## src/rtl/pipe_hazard_ctrl_pkg.sv

```systemverilog
// Shared types and constants for the pipeline hazard controller.
// Latency: n/a (definitions only).
// Backpressure: n/a (definitions only).
// Contents: FSM state enum and encodings, ctrl-field bit indices, register-zero,
// and the packed per-cycle pipeline control word with its fixed decodes.
package pipe_ctrl_pkg;

    typedef enum logic [1:0] {
        RUN      = 2'd0,
        MEM_WAIT = 2'd1,
        HALT     = 2'd2
    } pipe_state_e;

    // Plain-vector copies of the state encodings for the registered FSM.
    localparam logic [1:0] ST_RUN      = RUN;
    localparam logic [1:0] ST_MEM_WAIT = MEM_WAIT;
    localparam logic [1:0] ST_HALT     = HALT;

    localparam int CTRL_REG_W = 2;
    localparam int CTRL_MEM_W = 1;
    localparam int CTRL_MEM_R = 0;

    localparam logic [4:0] REG_ZERO = 5'd0;

    localparam int WAIT_W = 8;

    typedef struct packed {
        logic pc_en;
        logic if_id_en;
        logic if_id_flush;
        logic id_ex_en;
        logic id_ex_flush;
        logic ex_mem_en;
        logic mem_wb_bubble;
    } pipe_ctl_t;

    // Everything held, bubble into WB, front-end contents kept.
    localparam pipe_ctl_t CTL_FREEZE = '{pc_en: 1'b0, if_id_en: 1'b0, if_id_flush: 1'b0,
                                         id_ex_en: 1'b0, id_ex_flush: 1'b0,
                                         ex_mem_en: 1'b0, mem_wb_bubble: 1'b1};

    // Reset: nothing loads, every stage register is forced to a NOP.
    localparam pipe_ctl_t CTL_RESET  = '{pc_en: 1'b0, if_id_en: 1'b0, if_id_flush: 1'b1,
                                         id_ex_en: 1'b0, id_ex_flush: 1'b1,
                                         ex_mem_en: 1'b0, mem_wb_bubble: 1'b1};

    // Free-running decode once no memory stall is pending.
    // Branch wins over load-use because the ID instruction is squashed anyway.
    function automatic pipe_ctl_t run_decode(input logic branch_taken, input logic load_use);
        pipe_ctl_t c;
        c = '{pc_en: 1'b1, if_id_en: 1'b1, if_id_flush: 1'b0,
              id_ex_en: 1'b1, id_ex_flush: 1'b0,
              ex_mem_en: 1'b1, mem_wb_bubble: 1'b0};
        if (branch_taken) begin
            c.if_id_flush = 1'b1;
            c.id_ex_flush = 1'b1;
        end else if (load_use) begin
            c.pc_en       = 1'b0;
            c.if_id_en    = 1'b0;
            c.id_ex_flush = 1'b1;
        end
        return c;
    endfunction

endpackage

```

## src/rtl/pipe_hazard_ctrl_if.sv

```systemverilog
// Bundle between the hazard controller and the pipeline datapath.
// Latency: wires only.
// Backpressure: n/a; stalls are expressed through the enable/flush signals themselves.
// master = hazard controller (hazard info in, stage controls out); slave = datapath.
// With HAZ_PERF_CNT_EN defined the bundle also carries stall_cycles, flush_count, loaduse_count.
interface pipe_hazard_ctrl_if;

    logic [4:0]  id_rs_addr;
    logic [4:0]  id_rt_addr;
    logic        id_uses_rs;
    logic        id_uses_rt;
    logic [2:0]  ex_ctrl;
    logic [4:0]  ex_rd_addr;
    logic [2:0]  mem_ctrl;
    logic        ex_branch_taken;
    logic        dmem_ready;

    logic        pc_en;
    logic        if_id_en;
    logic        if_id_flush;
    logic        id_ex_en;
    logic        id_ex_flush;
    logic        ex_mem_en;
    logic        mem_wb_bubble;
    logic        mem_timeout;
    logic [1:0]  state;
`ifdef HAZ_PERF_CNT_EN
    logic [31:0] stall_cycles;
    logic [31:0] flush_count;
    logic [15:0] loaduse_count;
`endif

    modport master (
        input  id_rs_addr, id_rt_addr, id_uses_rs, id_uses_rt,
        input  ex_ctrl, ex_rd_addr, mem_ctrl, ex_branch_taken, dmem_ready,
        output pc_en, if_id_en, if_id_flush, id_ex_en, id_ex_flush,
        output ex_mem_en, mem_wb_bubble, mem_timeout, state
`ifdef HAZ_PERF_CNT_EN
        , output stall_cycles, flush_count, loaduse_count
`endif
    );

    modport slave (
        output id_rs_addr, id_rt_addr, id_uses_rs, id_uses_rt,
        output ex_ctrl, ex_rd_addr, mem_ctrl, ex_branch_taken, dmem_ready,
        input  pc_en, if_id_en, if_id_flush, id_ex_en, id_ex_flush,
        input  ex_mem_en, mem_wb_bubble, mem_timeout, state
`ifdef HAZ_PERF_CNT_EN
        , input stall_cycles, flush_count, loaduse_count
`endif
    );

endinterface

```

## src/rtl/pipe_hazard_ctrl_wait_timer.sv

```systemverilog
// Counts consecutive data-memory not-ready cycles for the hazard controller.
// Latency: count updates on the next rising edge; expired is combinational from the count.
// Backpressure: none; clr has priority over inc.
// Ports: clk, rst (async active-high), clr, inc, expired (count == MAX_WAIT-1).
module pipe_wait_timer
    import pipe_ctrl_pkg::*;
#(
    parameter int MAX_WAIT = 8
) (
    input  logic clk,
    input  logic rst,
    input  logic clr,
    input  logic inc,
    output logic expired
);

    logic [WAIT_W-1:0] wait_cnt;

    always_ff @(posedge clk or posedge rst) begin
        if (rst) begin
            wait_cnt <= '0;
        end else if (clr) begin
            wait_cnt <= '0;
        end else if (inc) begin
            wait_cnt <= wait_cnt + 1'b1;
        end
    end

    assign expired = (wait_cnt == WAIT_W'(MAX_WAIT - 1));

endmodule

```

## src/rtl/pipe_hazard_ctrl.sv

```systemverilog
// Stall/flush sequencer for a 5-stage pipeline: load-use, taken branch, dmem wait, timeout HALT.
// Latency: controls are a combinational decode of state + inputs; state changes at the next edge.
// Backpressure: dmem not-ready freezes PC..EX/MEM and bubbles MEM/WB; MAX_WAIT misses -> sticky HALT.
// Ports: clk, rst (async active-high), bus (pipe_hazard_ctrl_if.master).
// Optional HAZ_PERF_CNT_EN adds saturating stall_cycles / flush_count / loaduse_count on bus.
module pipe_hazard_ctrl
    import pipe_ctrl_pkg::*;
#(
    parameter int MAX_WAIT = 8
) (
    input  logic                clk,
    input  logic                rst,
    pipe_hazard_ctrl_if.master  bus
);

    logic [1:0] state_q;
    logic [1:0] state_d;
    pipe_ctl_t  ctl;
    logic       memreq;
    logic       mem_stall;
    logic       mem_done;
    logic       load_use;
    logic       lu_act;
    logic       timer_clr;
    logic       timer_inc;
    logic       timer_expired;

    assign memreq    = bus.mem_ctrl[CTRL_MEM_W] | bus.mem_ctrl[CTRL_MEM_R];
    assign mem_stall = memreq & ~bus.dmem_ready;
    // A request vanishing while frozen is treated as completion so we can never hang on it.
    assign mem_done  = bus.dmem_ready | ~memreq;

    assign load_use = bus.ex_ctrl[CTRL_MEM_R] & (bus.ex_rd_addr != REG_ZERO) &
                      ((bus.id_uses_rs & (bus.id_rs_addr == bus.ex_rd_addr)) |
                       (bus.id_uses_rt & (bus.id_rt_addr == bus.ex_rd_addr)));

    pipe_wait_timer #(
        .MAX_WAIT (MAX_WAIT)
    ) u_wait_timer (
        .clk     (clk),
        .rst     (rst),
        .clr     (timer_clr),
        .inc     (timer_inc),
        .expired (timer_expired)
    );

    always_comb begin
        state_d   = state_q;
        ctl       = CTL_FREEZE;
        timer_clr = 1'b0;
        timer_inc = 1'b0;
        lu_act    = 1'b0;
        if (rst) begin
            state_d = ST_RUN;
            ctl     = CTL_RESET;
        end else begin
            case (state_q)
                ST_RUN: begin
                    if (mem_stall) begin
                        // Counter is 0 in RUN, so this lands it at 1: the first miss counts.
                        state_d   = ST_MEM_WAIT;
                        timer_inc = 1'b1;
                    end else begin
                        ctl    = run_decode(bus.ex_branch_taken, load_use);
                        lu_act = load_use & ~bus.ex_branch_taken;
                    end
                end
                ST_MEM_WAIT: begin
                    if (!mem_done) begin
                        if (timer_expired) begin
                            state_d = ST_HALT;
                        end else begin
                            timer_inc = 1'b1;
                        end
                    end else begin
                        // Release cycle: the branch/load-use held in EX/ID acts right now.
                        ctl       = run_decode(bus.ex_branch_taken, load_use);
                        lu_act    = load_use & ~bus.ex_branch_taken;
                        state_d   = ST_RUN;
                        timer_clr = 1'b1;
                    end
                end
                default: begin
                    // HALT, and the unused encoding 3 behaves the same.
                    state_d = ST_HALT;
                    ctl     = CTL_FREEZE;
                end
            endcase
        end
    end

    always_ff @(posedge clk or posedge rst) begin
        if (rst) begin
            state_q <= ST_RUN;
        end else begin
            state_q <= state_d;
        end
    end

    assign bus.pc_en         = ctl.pc_en;
    assign bus.if_id_en      = ctl.if_id_en;
    assign bus.if_id_flush   = ctl.if_id_flush;
    assign bus.id_ex_en      = ctl.id_ex_en;
    assign bus.id_ex_flush   = ctl.id_ex_flush;
    assign bus.ex_mem_en     = ctl.ex_mem_en;
    assign bus.mem_wb_bubble = ctl.mem_wb_bubble;
    assign bus.mem_timeout   = ~rst & ((state_q == ST_HALT) | (state_q == 2'd3));
    assign bus.state         = state_q;

`ifdef HAZ_PERF_CNT_EN
    logic [31:0] stall_cycles_q;
    logic [31:0] flush_count_q;
    logic [15:0] loaduse_count_q;

    always_ff @(posedge clk or posedge rst) begin
        if (rst) begin
            stall_cycles_q  <= '0;
            flush_count_q   <= '0;
            loaduse_count_q <= '0;
        end else begin
            if (!ctl.pc_en && (stall_cycles_q != '1)) begin
                stall_cycles_q <= stall_cycles_q + 1'b1;
            end
            if (ctl.if_id_flush && (flush_count_q != '1)) begin
                flush_count_q <= flush_count_q + 1'b1;
            end
            if (lu_act && (loaduse_count_q != '1)) begin
                loaduse_count_q <= loaduse_count_q + 1'b1;
            end
        end
    end

    assign bus.stall_cycles  = stall_cycles_q;
    assign bus.flush_count   = flush_count_q;
    assign bus.loaduse_count = loaduse_count_q;
`endif

endmodule

```

## src/flat_wrapper.sv

```systemverilog
// flat-port wrapper written by rule: the top's interface ports become plain ports
module pipe_hazard_ctrl_flat import pipe_ctrl_pkg::*;
#(
    parameter int MAX_WAIT = 8
)
  (clk, rst, bus_id_rs_addr, bus_id_rt_addr, bus_id_uses_rs, bus_id_uses_rt, bus_ex_ctrl, bus_ex_rd_addr, bus_mem_ctrl, bus_ex_branch_taken, bus_dmem_ready, bus_pc_en, bus_if_id_en, bus_if_id_flush, bus_id_ex_en, bus_id_ex_flush, bus_ex_mem_en, bus_mem_wb_bubble, bus_mem_timeout, bus_state);
  pipe_hazard_ctrl_if bus_i ();
  input  logic clk;
  input  logic rst;
  input wire logic [$bits(bus_i.id_rs_addr)-1:0] bus_id_rs_addr;
  input wire logic [$bits(bus_i.id_rt_addr)-1:0] bus_id_rt_addr;
  input wire logic [$bits(bus_i.id_uses_rs)-1:0] bus_id_uses_rs;
  input wire logic [$bits(bus_i.id_uses_rt)-1:0] bus_id_uses_rt;
  input wire logic [$bits(bus_i.ex_ctrl)-1:0] bus_ex_ctrl;
  input wire logic [$bits(bus_i.ex_rd_addr)-1:0] bus_ex_rd_addr;
  input wire logic [$bits(bus_i.mem_ctrl)-1:0] bus_mem_ctrl;
  input wire logic [$bits(bus_i.ex_branch_taken)-1:0] bus_ex_branch_taken;
  input wire logic [$bits(bus_i.dmem_ready)-1:0] bus_dmem_ready;
  output wire logic [$bits(bus_i.pc_en)-1:0] bus_pc_en;
  output wire logic [$bits(bus_i.if_id_en)-1:0] bus_if_id_en;
  output wire logic [$bits(bus_i.if_id_flush)-1:0] bus_if_id_flush;
  output wire logic [$bits(bus_i.id_ex_en)-1:0] bus_id_ex_en;
  output wire logic [$bits(bus_i.id_ex_flush)-1:0] bus_id_ex_flush;
  output wire logic [$bits(bus_i.ex_mem_en)-1:0] bus_ex_mem_en;
  output wire logic [$bits(bus_i.mem_wb_bubble)-1:0] bus_mem_wb_bubble;
  output wire logic [$bits(bus_i.mem_timeout)-1:0] bus_mem_timeout;
  output wire logic [$bits(bus_i.state)-1:0] bus_state;
  assign bus_i.id_rs_addr = bus_id_rs_addr;
  assign bus_i.id_rt_addr = bus_id_rt_addr;
  assign bus_i.id_uses_rs = bus_id_uses_rs;
  assign bus_i.id_uses_rt = bus_id_uses_rt;
  assign bus_i.ex_ctrl = bus_ex_ctrl;
  assign bus_i.ex_rd_addr = bus_ex_rd_addr;
  assign bus_i.mem_ctrl = bus_mem_ctrl;
  assign bus_i.ex_branch_taken = bus_ex_branch_taken;
  assign bus_i.dmem_ready = bus_dmem_ready;
  assign bus_pc_en = bus_i.pc_en;
  assign bus_if_id_en = bus_i.if_id_en;
  assign bus_if_id_flush = bus_i.if_id_flush;
  assign bus_id_ex_en = bus_i.id_ex_en;
  assign bus_id_ex_flush = bus_i.id_ex_flush;
  assign bus_ex_mem_en = bus_i.ex_mem_en;
  assign bus_mem_wb_bubble = bus_i.mem_wb_bubble;
  assign bus_mem_timeout = bus_i.mem_timeout;
  assign bus_state = bus_i.state;
  pipe_hazard_ctrl #(.MAX_WAIT(MAX_WAIT)) u_core (.clk(clk), .rst(rst), .bus(bus_i));
endmodule
```

## config.mk

```make
export PLATFORM = asap7
export DESIGN_NAME = pipe_hazard_ctrl_flat
export DESIGN_NICKNAME = d
export VERILOG_FILES = /design/src/rtl/pipe_hazard_ctrl_pkg.sv /design/src/rtl/pipe_hazard_ctrl_if.sv /design/src/rtl/pipe_hazard_ctrl_wait_timer.sv /design/src/rtl/pipe_hazard_ctrl.sv /design/src/flat_wrapper.sv
export SDC_FILE = /design/constraint.sdc
export NUM_CORES = 1
export LEC_CHECK = 0
export BUFFER_PORTS_ARGS = -buffer_cell BUFx2_ASAP7_75t_R
export CAP_MARGIN = 20
export CORE_UTILIZATION = 31
export CORNER = TC
export DETAILED_ROUTE_END_ITERATION = 8
export SYNTH_ARGS = -nofsm -noshare
export SYNTH_HDL_FRONTEND = slang
export SYNTH_SLANG_ARGS = --single-unit
```

## constraint.sdc

```tcl
# times in ps, capacitances in fF
create_clock -name clk -period 330 [get_ports clk]
set_clock_uncertainty 20 [all_clocks]
set_input_delay 33 -clock clk [delete_from_list [all_inputs] [get_ports clk]]
set_output_delay 33 -clock clk [all_outputs]
set_load 2 [all_outputs]
```

Word-level counts from Yosys, hierarchy flattened
Index checks and enable logic that the tools add are counted.
Word-level totals
  register bits after elaboration: 10
  word-level logic and storage cells: 52
  output and inout port bits: 10
Operators by class
  multiplexer cells: 24
  reductions and logical operators: 4
  add/subtract/negate cells: 1
  equal/unequal tests: 8
  bitwise gates (word level): 13
Operator list (number)
  $mux 7: 3
  $mux 8: 2
  $pmux 7 s2: 1
  $mux 2: 6
  $eq 5x5->1: 2
  $mux 1: 10
  $add 8x1->8 const B: 1
  $eq 8x3->1 const B: 1
  $and 1x1->1: 6
  $reduce_bool 5->1: 1
  $eq 2x2->1 const B: 2
  $ne 4x2->1 const B: 1
  $or 1x1->1: 4
  $pmux 2 s2: 1
  $ne 3x2->1 const B: 1
  $not 1->1: 3
  $eq 2x1->1 const B: 1
  $logic_not 2->1: 1
  $pmux 1 s2: 1
  $reduce_and 2->1: 1
  $reduce_bool 2->1: 1

Longest topological paths before layout
Gate-level depths: netlist (run 1).
  depth after elaboration: 9
  gate-level depth with buffers: 6
  gate-level depth less buffers: 4

Modules after synthesis
From an unflattened synthesis (run 1), not the netlist that was laid out.
Second synthesis, totals
  cells, all modules: 94
  area, all modules: 12.612 sq um
By module, submodules not included
  pipe_wait_timer: cells an instance 52, times used 1, seq. area each 3.033 sq um, area each 7.567 sq um
  pipe_hazard_ctrl: cells an instance 42, times used 1, seq. area each 0.758 sq um, area each 5.045 sq um

Least setup slack after synthesis (run 1)
Ideal clock, no wire load.
  path type: register to output
  start point: register u_core.state_q[1], in the netlist u_core.bus.state[1]
  end point: output bus_pc_en
  cell stages (with the launch flop): 6
  data arrival time: 200.2 ps
  path slack: 76.8 ps
  path buffers: 2
  required time: 277.0 ps
  cells stage by stage: DFFASRHQNx1 > OA211x2 > BUFx4f > INVx2 > AOI21x1 > BUFx2
Between the ends
  longest elaborated chain between the ends: 3
  elaborated cells between the ends (all ways): 4
  classes of those cells: eq/ne (1); mux (2); reduce/logical (1)
Ends and longest elaborated chain
  from (decl): RTL line pipe_hazard_ctrl.sv:16  | logic [1:0] state_q;
  from (signal assigned): RTL line pipe_hazard_ctrl.sv:96  | state_q <= state_d;
  $eq 2x1->1 / $logic_not 2->1 (equally long branches): RTL line pipe_hazard_ctrl.sv:57  | case (state_q)
  $pmux 7 s2 *: RTL line pipe_hazard_ctrl.sv:57
  $mux 7 *: RTL line pipe_hazard_ctrl.sv:53  | if (rst) begin
  to (decl): RTL line flat_wrapper.sv:19  | output wire logic [$bits(bus_i.pc_en)-1:0] bus_pc_en;
Every way passes the cells marked *; elsewhere a longest branch is shown, timed or not.

Worst setup path in the final report (run 1)
Same ends and word-level chain as after synthesis.

==> impl_metrics.ini, run 1 <==
[global_route]
m2_usage_pct = 10.7
use_m3_pct = 10.2
grt_pass1_wl_um = 475
grt_max_degree = 16
grt_pass1_vias = 1076
use_m4_pct = 2.34
busiest_layer = M2
overflow = 0
grt_util_all_layers_pct = 5.28

[floorplan]
fp.dieH_um = 8.45
ioPinCount = 37
rows = 23
fp.dieW_um = 8.45
die-area_um2 = 71.4
coreArea_um2 = 39.6
start_util_pct = 32.6

[logic_synthesis]
synth.largest_area_cell = DFFASRHQNx1
syn-cell-area_um2 = 12.9
synth_area_per_cell_um2 = 0.133
synth_top_area_share_pct = 29.4
synth_commonest_cells = INVx1, DFFASRHQNx1, XNOR2x2, AO21x1, OA21x2
ys_ff_latch = 10
synthCells = 97
ys.flop_type = DFFASRHQNx1
synth_cell_types = 33
yosys_warnings = 1
synth_area_leaders = DFFASRHQNx1, XNOR2x2, AO21x1
synth.most_common_cell = INVx1
async_flop_share_pct = 100
yosysSeqAreaShare_pct = 29.4

[clock_tree]
numCtsBuffers = 3
cts_setup_buffers = 0
clock-sinks = 10
max-clock-path-buffers = 2
tritoncts = built
h-tree-depth = 1
cts_root_buf = BUFx2
cts_hold_buf = 1
insertion_delay_ps = 41
clk_pin_slew_ps = 22
cts_resized = 0

[worst_setup_path]
cp_slowest_cell = DFFASRHQNx1
critPathKind = reg -> out
rr_worst_depth = 4
cp-start-kind = flip-flop
timing.rr.start = u_core.u_wait_timer.wait_cnt[2]
path_delay_family = flip-flops
slowest_delay_ps = 87
critical_path_arrival_ps = 241
path_max_fanout = 7
reg2reg_setup_slack_ps = 70
worstPathRequired_ps = 277
crit_buf_inv = 2
critical_path.endpoint_type = primary output
r2r-end = u_core.u_wait_timer.wait_cnt[6]
crit_chain = OA211x2 > INVx2 > AOI21x1 > BUFx2

[drt]
drt_iter0_drc = 12
routed_via_density = 5.89
drtAntennaViolNets = 0
dr_wl_m3_um = 139
wl_um = 292
firstDrtPassIters = 2
wire_per_inst_um = 1.56
wl_m4_um = 21
drc = 0
vias = 1102
wl_m2_um = 105

[final_layout]
antenna-diode-count = 0
areaGrowthSynthToFinish_pct = 33.7
stdcell_area_um2 = 17.2
stdcell_count = 187
drive_above_1_share_pct = 48.9
fillers = 226
finalNetCount = 169

[sta]
final.period_utilization_pct = 89.0
hold_violations = 0
worst_pin_slew_ps = 74.1
setup_viol = 0
fmax_mhz = 3410
fin_crit_ps = 294
rsz0062_at_grt = no
max-slew-margin-rel_pct = 76.9
fin_tns_setup_ps = 0
slew_violations = 0

[placement]
port_buffers = 33
dp_hpwl_um = 244
place.gp.congestion = 0.473
place_area_um2 = 16.8
placed_cells = 182

[power]
ir_drop_v = 0.00260
p_per_area_nw_per_um2 = 7940
p_leak_nw = 11.6
power_w = 0.000137

[job]
maxCapViolations = 0

[min_path]
hold_class = in -> async

[run_status]
outcome = completed
-- power by group --
part	switching (W)	internal (W)
sequential	0.0000122	0.0000390
clock	0.0000131	0.0000194
combinational	0.0000243	0.0000289
-- flip-flops by register name, summed over array words and instances, names as in the netlist --
name	flops
u_core.u_wait_timer.wait_cnt	8
u_core.bus.state	2
-- layout by cell type, fill, tap and decap left out, types with 2 or more instances in the layout --
cell,n
OA211x2,2
OR2x2,4
AND3x1,4
DFFASRHQNx1,10
AND5x1,2
XNOR2x2,10
AO21x1,7
BUFx2,37
NAND2x1,2
OR4x1,2
AND4x1,4
OR5x1,4
OAI21x1,4
TIEHIx1,10
INVx1,11
OR3x1,4
OA21x2,5
AND2x2,3
NOR2x1,2
-- worst min-delay path, cell delays in order --
cell	delay (ps)
BUFx2	15
BUFx2	24
INVx3	23
-- logic make-up after synthesis --
logic type                count (synthesis)  share of synthesized area (%)
buffers and inverters                    16                           6.79
DFF                                      10                           29.4
other                                     1                          0.339
xor gates and xnor gates                 10                           12.4
AOI/OAI and AO/OA                        24                           21.3
and+or+nand+nor                          36                           29.8
-- worst max path at each step --
stage                     cells after the start                            start                         endpoint  slack [ps]
final                                         4              u_core.bus.state[1]                        bus_pc_en          36
after detailed placement                      4  u_core.u_wait_timer.wait_cnt[0]  u_core.u_wait_timer.wait_cnt[6]          72
after CTS                                     4              u_core.bus.state[1]                     bus_if_id_en          35
after global placement                        4  u_core.u_wait_timer.wait_cnt[0]  u_core.u_wait_timer.wait_cnt[6]          75
after global routing                          4              u_core.bus.state[1]                     bus_if_id_en          27
after floorplan                               5              u_core.bus.state[1]                        bus_pc_en          77
-- area by class of cell --
cell class	instances	area, um^2	area share [%]
Timing Repair Buffer	34	2.48	14.4
Tap cell	46	1.34	7.78
Tie cell	10	0.437	2.54
Multi-Input combinational cell	70	8.18	47.5
Clock buffer	4	0.394	2.28
Sequential cell	10	3.79	22.0
Inverter	13	0.612	3.55
-- metal layers --
metal	part of all wire, %	vias up
M3	48	61
M5	8.6	0
M2	36	585
M4	7.2	29
M7	0	-
M1	-	427
M6	0	0
-- metrics by stage --
stage | util [%] | worst slack, ps | hold slack [ps]
floorplan | - | 76.8 | 0.811
global placement | 42.4 | 74.6 | 31.7
detailed placement | 42.4 | 72.0 | 32.0
CTS | 43.6 | 34.7 | 0.423
global route | 43.6 | 27.4 | 0.938
finish | 43.6 | 36.3 | 0.497
Note: power is estimated with default switching activity, not from simulation.
==> run 2: changes to the inputs <==
--- a/config.mk
+++ b/config.mk
@@ -7,9 +7,11 @@
 export LEC_CHECK = 0
 export BUFFER_PORTS_ARGS = -buffer_cell BUFx2_ASAP7_75t_R
 export CAP_MARGIN = 20
-export CORE_UTILIZATION = 31
+export CORE_UTILIZATION = 35
 export CORNER = TC
 export DETAILED_ROUTE_END_ITERATION = 8
+export GPL_TIMING_DRIVEN = 1
+export RECOVER_POWER = 100
 export SYNTH_ARGS = -nofsm -noshare
 export SYNTH_HDL_FRONTEND = slang
 export SYNTH_SLANG_ARGS = --single-unit
==> impl_metrics.ini, run 2 (same netlist as run 1, synthesis figures left out) <==
[worst_setup_path]
critPathKind = in -> out
cpMostUsedCell = BUFx2
crit_chain = BUFx2 > BUFx2 > INVx1 > OA211x2 > INVx2 > AOI21x1 > BUFx2
slowest_delay_ps = 76
path_max_fanout = 15
critical_path.endpoint_type = primary output
cp-start-kind = input port
cp_slowest_cell = OA211x2
critical_path_arrival_ps = 246
worstPathRequired_ps = 277

[global_route]
grt_pass1_wl_um = 478
grt_pass1_vias = 1101
grt_max_degree = 16
overflow = 0
grt_util_all_layers_pct = 5.69

[power]
swShare_pct = 36.4
p_leak_nw = 11.6
p_per_area_nw_per_um2 = 7990
pwr-share-seq_pct = 37.6
clkPwrFrac_pct = 23.6
ir_drop_v = 0.00221
combPwrFrac_pct = 38.9
power.net_switching_w = 0.0000499
internal_power_w = 0.0000872

[sta]
max-slew-margin-rel_pct = 62.7
slew_violations = 0
fin_tns_setup_ps = 0
final.period_utilization_pct = 90.5
setup_viol = 0
worst_pin_slew_ps = 119
postLayoutSetupSlackWorst_ps = 31.3
fin_crit_ps = 299
rsz0062_at_grt = no
hold_violations = 0
fmax_mhz = 3350

[floorplan]
coreArea_um2 = 35.6
start_util_pct = 36.2
fp.dieH_um = 8.07
die-area_um2 = 65.1
fp.dieW_um = 8.07
rows = 22
ioPinCount = 37

[clock_tree]
tritoncts = built
numCtsBuffers = 3
clock-sinks = 10
max-clock-path-buffers = 2
cts_root_buf = BUFx2
clk_pin_slew_ps = 20
insertion_delay_ps = 40
h-tree-depth = 1
cts_resized = 0

[final_layout]
finalNetCount = 169
layout_commonest_cell = BUFx2
largest_reg_flops = 8
largest_register = u_core.u_wait_timer.wait_cnt
final_cell_mix = BUFx2, INVx1, XNOR2x2, DFFASRHQNx1, TIEHIx1
antenna-diode-count = 0
drive_above_1_share_pct = 48.2
areaGrowthSynthToFinish_pct = 33.0
utilization_pct = 48.2

[drt]
vias = 1116
dr_wl_m3_um = 132
wire_per_inst_um = 1.56
routed_via_density = 6.03
drc = 0
wl_m2_um = 109
wl_um = 288
drt_iter0_drc = 19
firstDrtPassIters = 2
drtAntennaViolNets = 0
wl_m4_um = 26

[placement]
port_buffers = 33
place.gp.congestion = 0.485
dpl_worst_slack_ps = 71.6
dp_hpwl_um = 230

[job]
maxCapViolations = 0

[run_status]
outcome = completed

[min_path]
hold_class = in -> async
run 2: changes by cell type in the layout (fill, tap and decap cells not counted):
cell	delta
INVx1	+1
INVx3	-1
run 2: metrics by stage:
step / instances / power, W / hold slack, ps / cell area (um^2)
floorplan: 106 / 0.0000922 / 0.811 / 13.3
global placement: 180 / 0.000104 / 32.2 / 16.7
detailed placement: 180 / 0.000105 / 31.3 / 16.7
CTS: 185 / 0.000137 / 0.276 / 17.2
global route: 185 / 0.000141 / 24.4 / 17.1
finish: 185 / 0.000137 / 20.8 / 17.1
run 2: power by group through the flow:
stage,combinational [W],clock (W),sequential [W]
final,0.0000533,0.0000323,0.0000515
after global routing,0.0000556,0.0000339,0.0000520
after CTS,0.0000533,0.0000328,0.0000514
after detailed placement,0.0000526,0,0.0000522
after global placement,0.0000524,0,0.0000520
after floorplan,0.0000420,0,0.0000502
run 2: worst paths after layout:
kind | slack (ps) | depth (start not counted) | from | endpoint
min | 21 | 3 | rst | u_core.u_wait_timer.wait_cnt[7]
max | 31 | 7 | rst | bus_pc_en
max in group asynchronous | 240 | 3 | rst | u_core.u_wait_timer.wait_cnt[0]
max reg2reg | 66 | 4 | u_core.u_wait_timer.wait_cnt[2] | u_core.u_wait_timer.wait_cnt[6]
min reg2reg | 51 | 1 | u_core.u_wait_timer.wait_cnt[2] | u_core.u_wait_timer.wait_cnt[2]
min in group clk | 28 | 4 | bus_dmem_ready | u_core.u_wait_timer.wait_cnt[2]
run 2: routing by layer:
layer / track usage, % / part of all wire, % / vias up
M1: - / - / 427
M2: 12.1 / 38 / 584
M3: 10.8 / 46 / 79
M4: 2.01 / 9.0 / 26
M5: 3.04 / 6.9 / 0
M6: 0 / 0 / 0
M7: 0 / 0 / -
run 2: final cells by class:
type	count	area, um^2
inverter	13	0.583
timing repair buffer	34	2.48
sequential	10	3.79
tie	10	0.437
fill	202	18.5
multi-input combinational	70	8.18
clock buffer	4	0.394
tap	44	1.28
run 2: critical path, delay by kind of cell:
family                 cells  cell delay (ps)
AO/OA/AOI/OAI              2               87
buffers and inverters      5              124
run 2: repair_timing:
item / 4_1_cts / 5_1_grt
hold buffers: 1 / 0
setup buffers: 0 / 0
endpoints found under the hold margin: 10 / 0
==> run 3: changes to the inputs <==
--- a/config.mk
+++ b/config.mk
@@ -7,7 +7,7 @@
 export LEC_CHECK = 0
 export BUFFER_PORTS_ARGS = -buffer_cell BUFx2_ASAP7_75t_R
 export CAP_MARGIN = 20
-export CORE_UTILIZATION = 35
+export CORE_UTILIZATION = 25
 export CORNER = TC
 export DETAILED_ROUTE_END_ITERATION = 8
 export GPL_TIMING_DRIVEN = 1
==> impl_metrics.ini, run 3 (same netlist as run 1, synthesis figures left out) <==
[run_status]
outcome = completed

[power]
internal_power_w = 0.0000872
ir_drop_v = 0.00159
p_leak_nw = 11.6
pwr-share-seq_pct = 37.5
combPwrFrac_pct = 38.9
power.net_switching_w = 0.0000499
p_per_area_nw_per_um2 = 7890
swShare_pct = 36.4
clkPwrFrac_pct = 23.6

[clock_tree]
insertion_delay_ps = 40
cts_hold_buf = 1
tritoncts = built
clock-sinks = 10
cts_resized = 0
max-clock-path-buffers = 2
cts_root_buf = BUFx2
cts_setup_buffers = 0
clk_pin_slew_ps = 21
h-tree-depth = 1
numCtsBuffers = 3

[final_layout]
utilization_pct = 34.7
finalNetCount = 169
antenna-diode-count = 0
largest_reg_flops = 8
areaGrowthSynthToFinish_pct = 34.8
largest_register = u_core.u_wait_timer.wait_cnt
drive_above_1_share_pct = 48.2
final_cell_mix = BUFx2, INVx1, XNOR2x2, DFFASRHQNx1, TIEHIx1
layout_commonest_cell = BUFx2
stdcell_count = 193

[global_route]
grt_util_all_layers_pct = 4.65
grt_max_degree = 16
grt_pass1_vias = 1063
overflow = 0
grt_pass1_wl_um = 508

[placement]
port_buffers = 33
dp_hpwl_um = 251
place.gp.congestion = 0.517
placed_cells = 188

[sta]
fin_crit_ps = 299
final.period_utilization_pct = 90.7
max-slew-margin-rel_pct = 63.5
rsz0062_at_grt = no
slew_violations = 0
setup_viol = 0
hold_violations = 0
fmax_mhz = 3340
worst_pin_slew_ps = 117
fin_tns_setup_ps = 0

[worst_setup_path]
worstPathRequired_ps = 277
r2r-end = u_core.u_wait_timer.wait_cnt[6]
crit_chain = BUFx2 > BUFx2 > INVx1 > OA211x2 > INVx2 > AOI21x1 > BUFx2
rr_worst_depth = 4
cp-start-kind = input port
critical_path_arrival_ps = 246
slowest_delay_ps = 75
cp_slowest_cell = OA211x2
reg2reg_setup_slack_ps = 67
timing.rr.start = u_core.u_wait_timer.wait_cnt[2]
critical_path.endpoint_type = primary output
critPathKind = in -> out
cpMostUsedCell = BUFx2
path_max_fanout = 15

[drt]
drc = 0
dr_wl_m3_um = 131
wire_per_inst_um = 1.58
vias = 1106
drtAntennaViolNets = 0
drt_iter0_drc = 25
wl_m4_um = 32
routed_via_density = 5.73
top_layer_used = M5
firstDrtPassIters = 2
wl_m2_um = 131
wl_um = 305

[floorplan]
coreArea_um2 = 50.0
die-area_um2 = 84.3
rows = 26
ioPinCount = 37
fp.dieW_um = 9.18
start_util_pct = 25.8
fp.dieH_um = 9.18

[min_path]
hold_class = in -> async

[job]
maxCapViolations = 0
[run 3: cell type report]
cell class	count	area [um^2]
clock buffers	4	0.394
fillers	251	32.7
inverters	13	0.583
multi-input cells	70	8.18
flip-flops and latches	10	3.79
well taps	52	1.52
tie cells	10	0.437
repair buffers	34	2.48
[run 3: how the worst max path moves through the flow]
stage | slack (ps) | start | cells after the start | end
floorplan | 77 | u_core.bus.state[1] | 5 | bus_pc_en
global placement | 73 | u_core.u_wait_timer.wait_cnt[2] | 4 | u_core.u_wait_timer.wait_cnt[6]
detailed placement | 71 | u_core.u_wait_timer.wait_cnt[2] | 4 | u_core.u_wait_timer.wait_cnt[6]
CTS | 37 | u_core.bus.state[1] | 4 | bus_pc_en
global route | 16 | rst | 7 | bus_pc_en
finish | 31 | rst | 7 | bus_if_id_en
[run 3: power groups by stage]
| stage | registers (W) | clock network, W | logic, W |
|---|---|---|---|
| after floorplan | 0.0000502 | 0 | 0.0000420 |
| after global placement | 0.0000518 | 0 | 0.0000524 |
| after detailed placement | 0.0000523 | 0 | 0.0000532 |
| after CTS | 0.0000515 | 0.0000326 | 0.0000536 |
| after global routing | 0.0000524 | 0.0000341 | 0.0000559 |
| final | 0.0000514 | 0.0000323 | 0.0000533 |
[run 3: metal layers]
layer	GRT usage, %	up-vias
M1	-	427
M4	1.34	11
M3	8.31	85
M5	1.60	0
M6	0	0
M2	11.4	583
M7	0	-
[run 3: critical path, delay by kind of cell]
kind | cells | cell delay [ps]
AOI/OAI and AO/OA | 2 | 87
buffers and inverters | 5 | 124
[run 3: through the flow]
step / area (um^2) / total power [W] / hold WS (ps) / worst slack [ps]
6_report: 17.4 / 0.000137 / 20.5 / 30.6
5_1_grt: 17.4 / 0.000142 / 24.1 / 16.3
4_1_cts: 17.4 / 0.000138 / 1.26 / 36.9
3_5_place_dp: 16.9 / 0.000105 / 32.1 / 70.7
3_3_place_gp: 16.9 / 0.000104 / 31.1 / 73.4
2_1_floorplan: 13.3 / 0.0000922 / 0.811 / 76.8
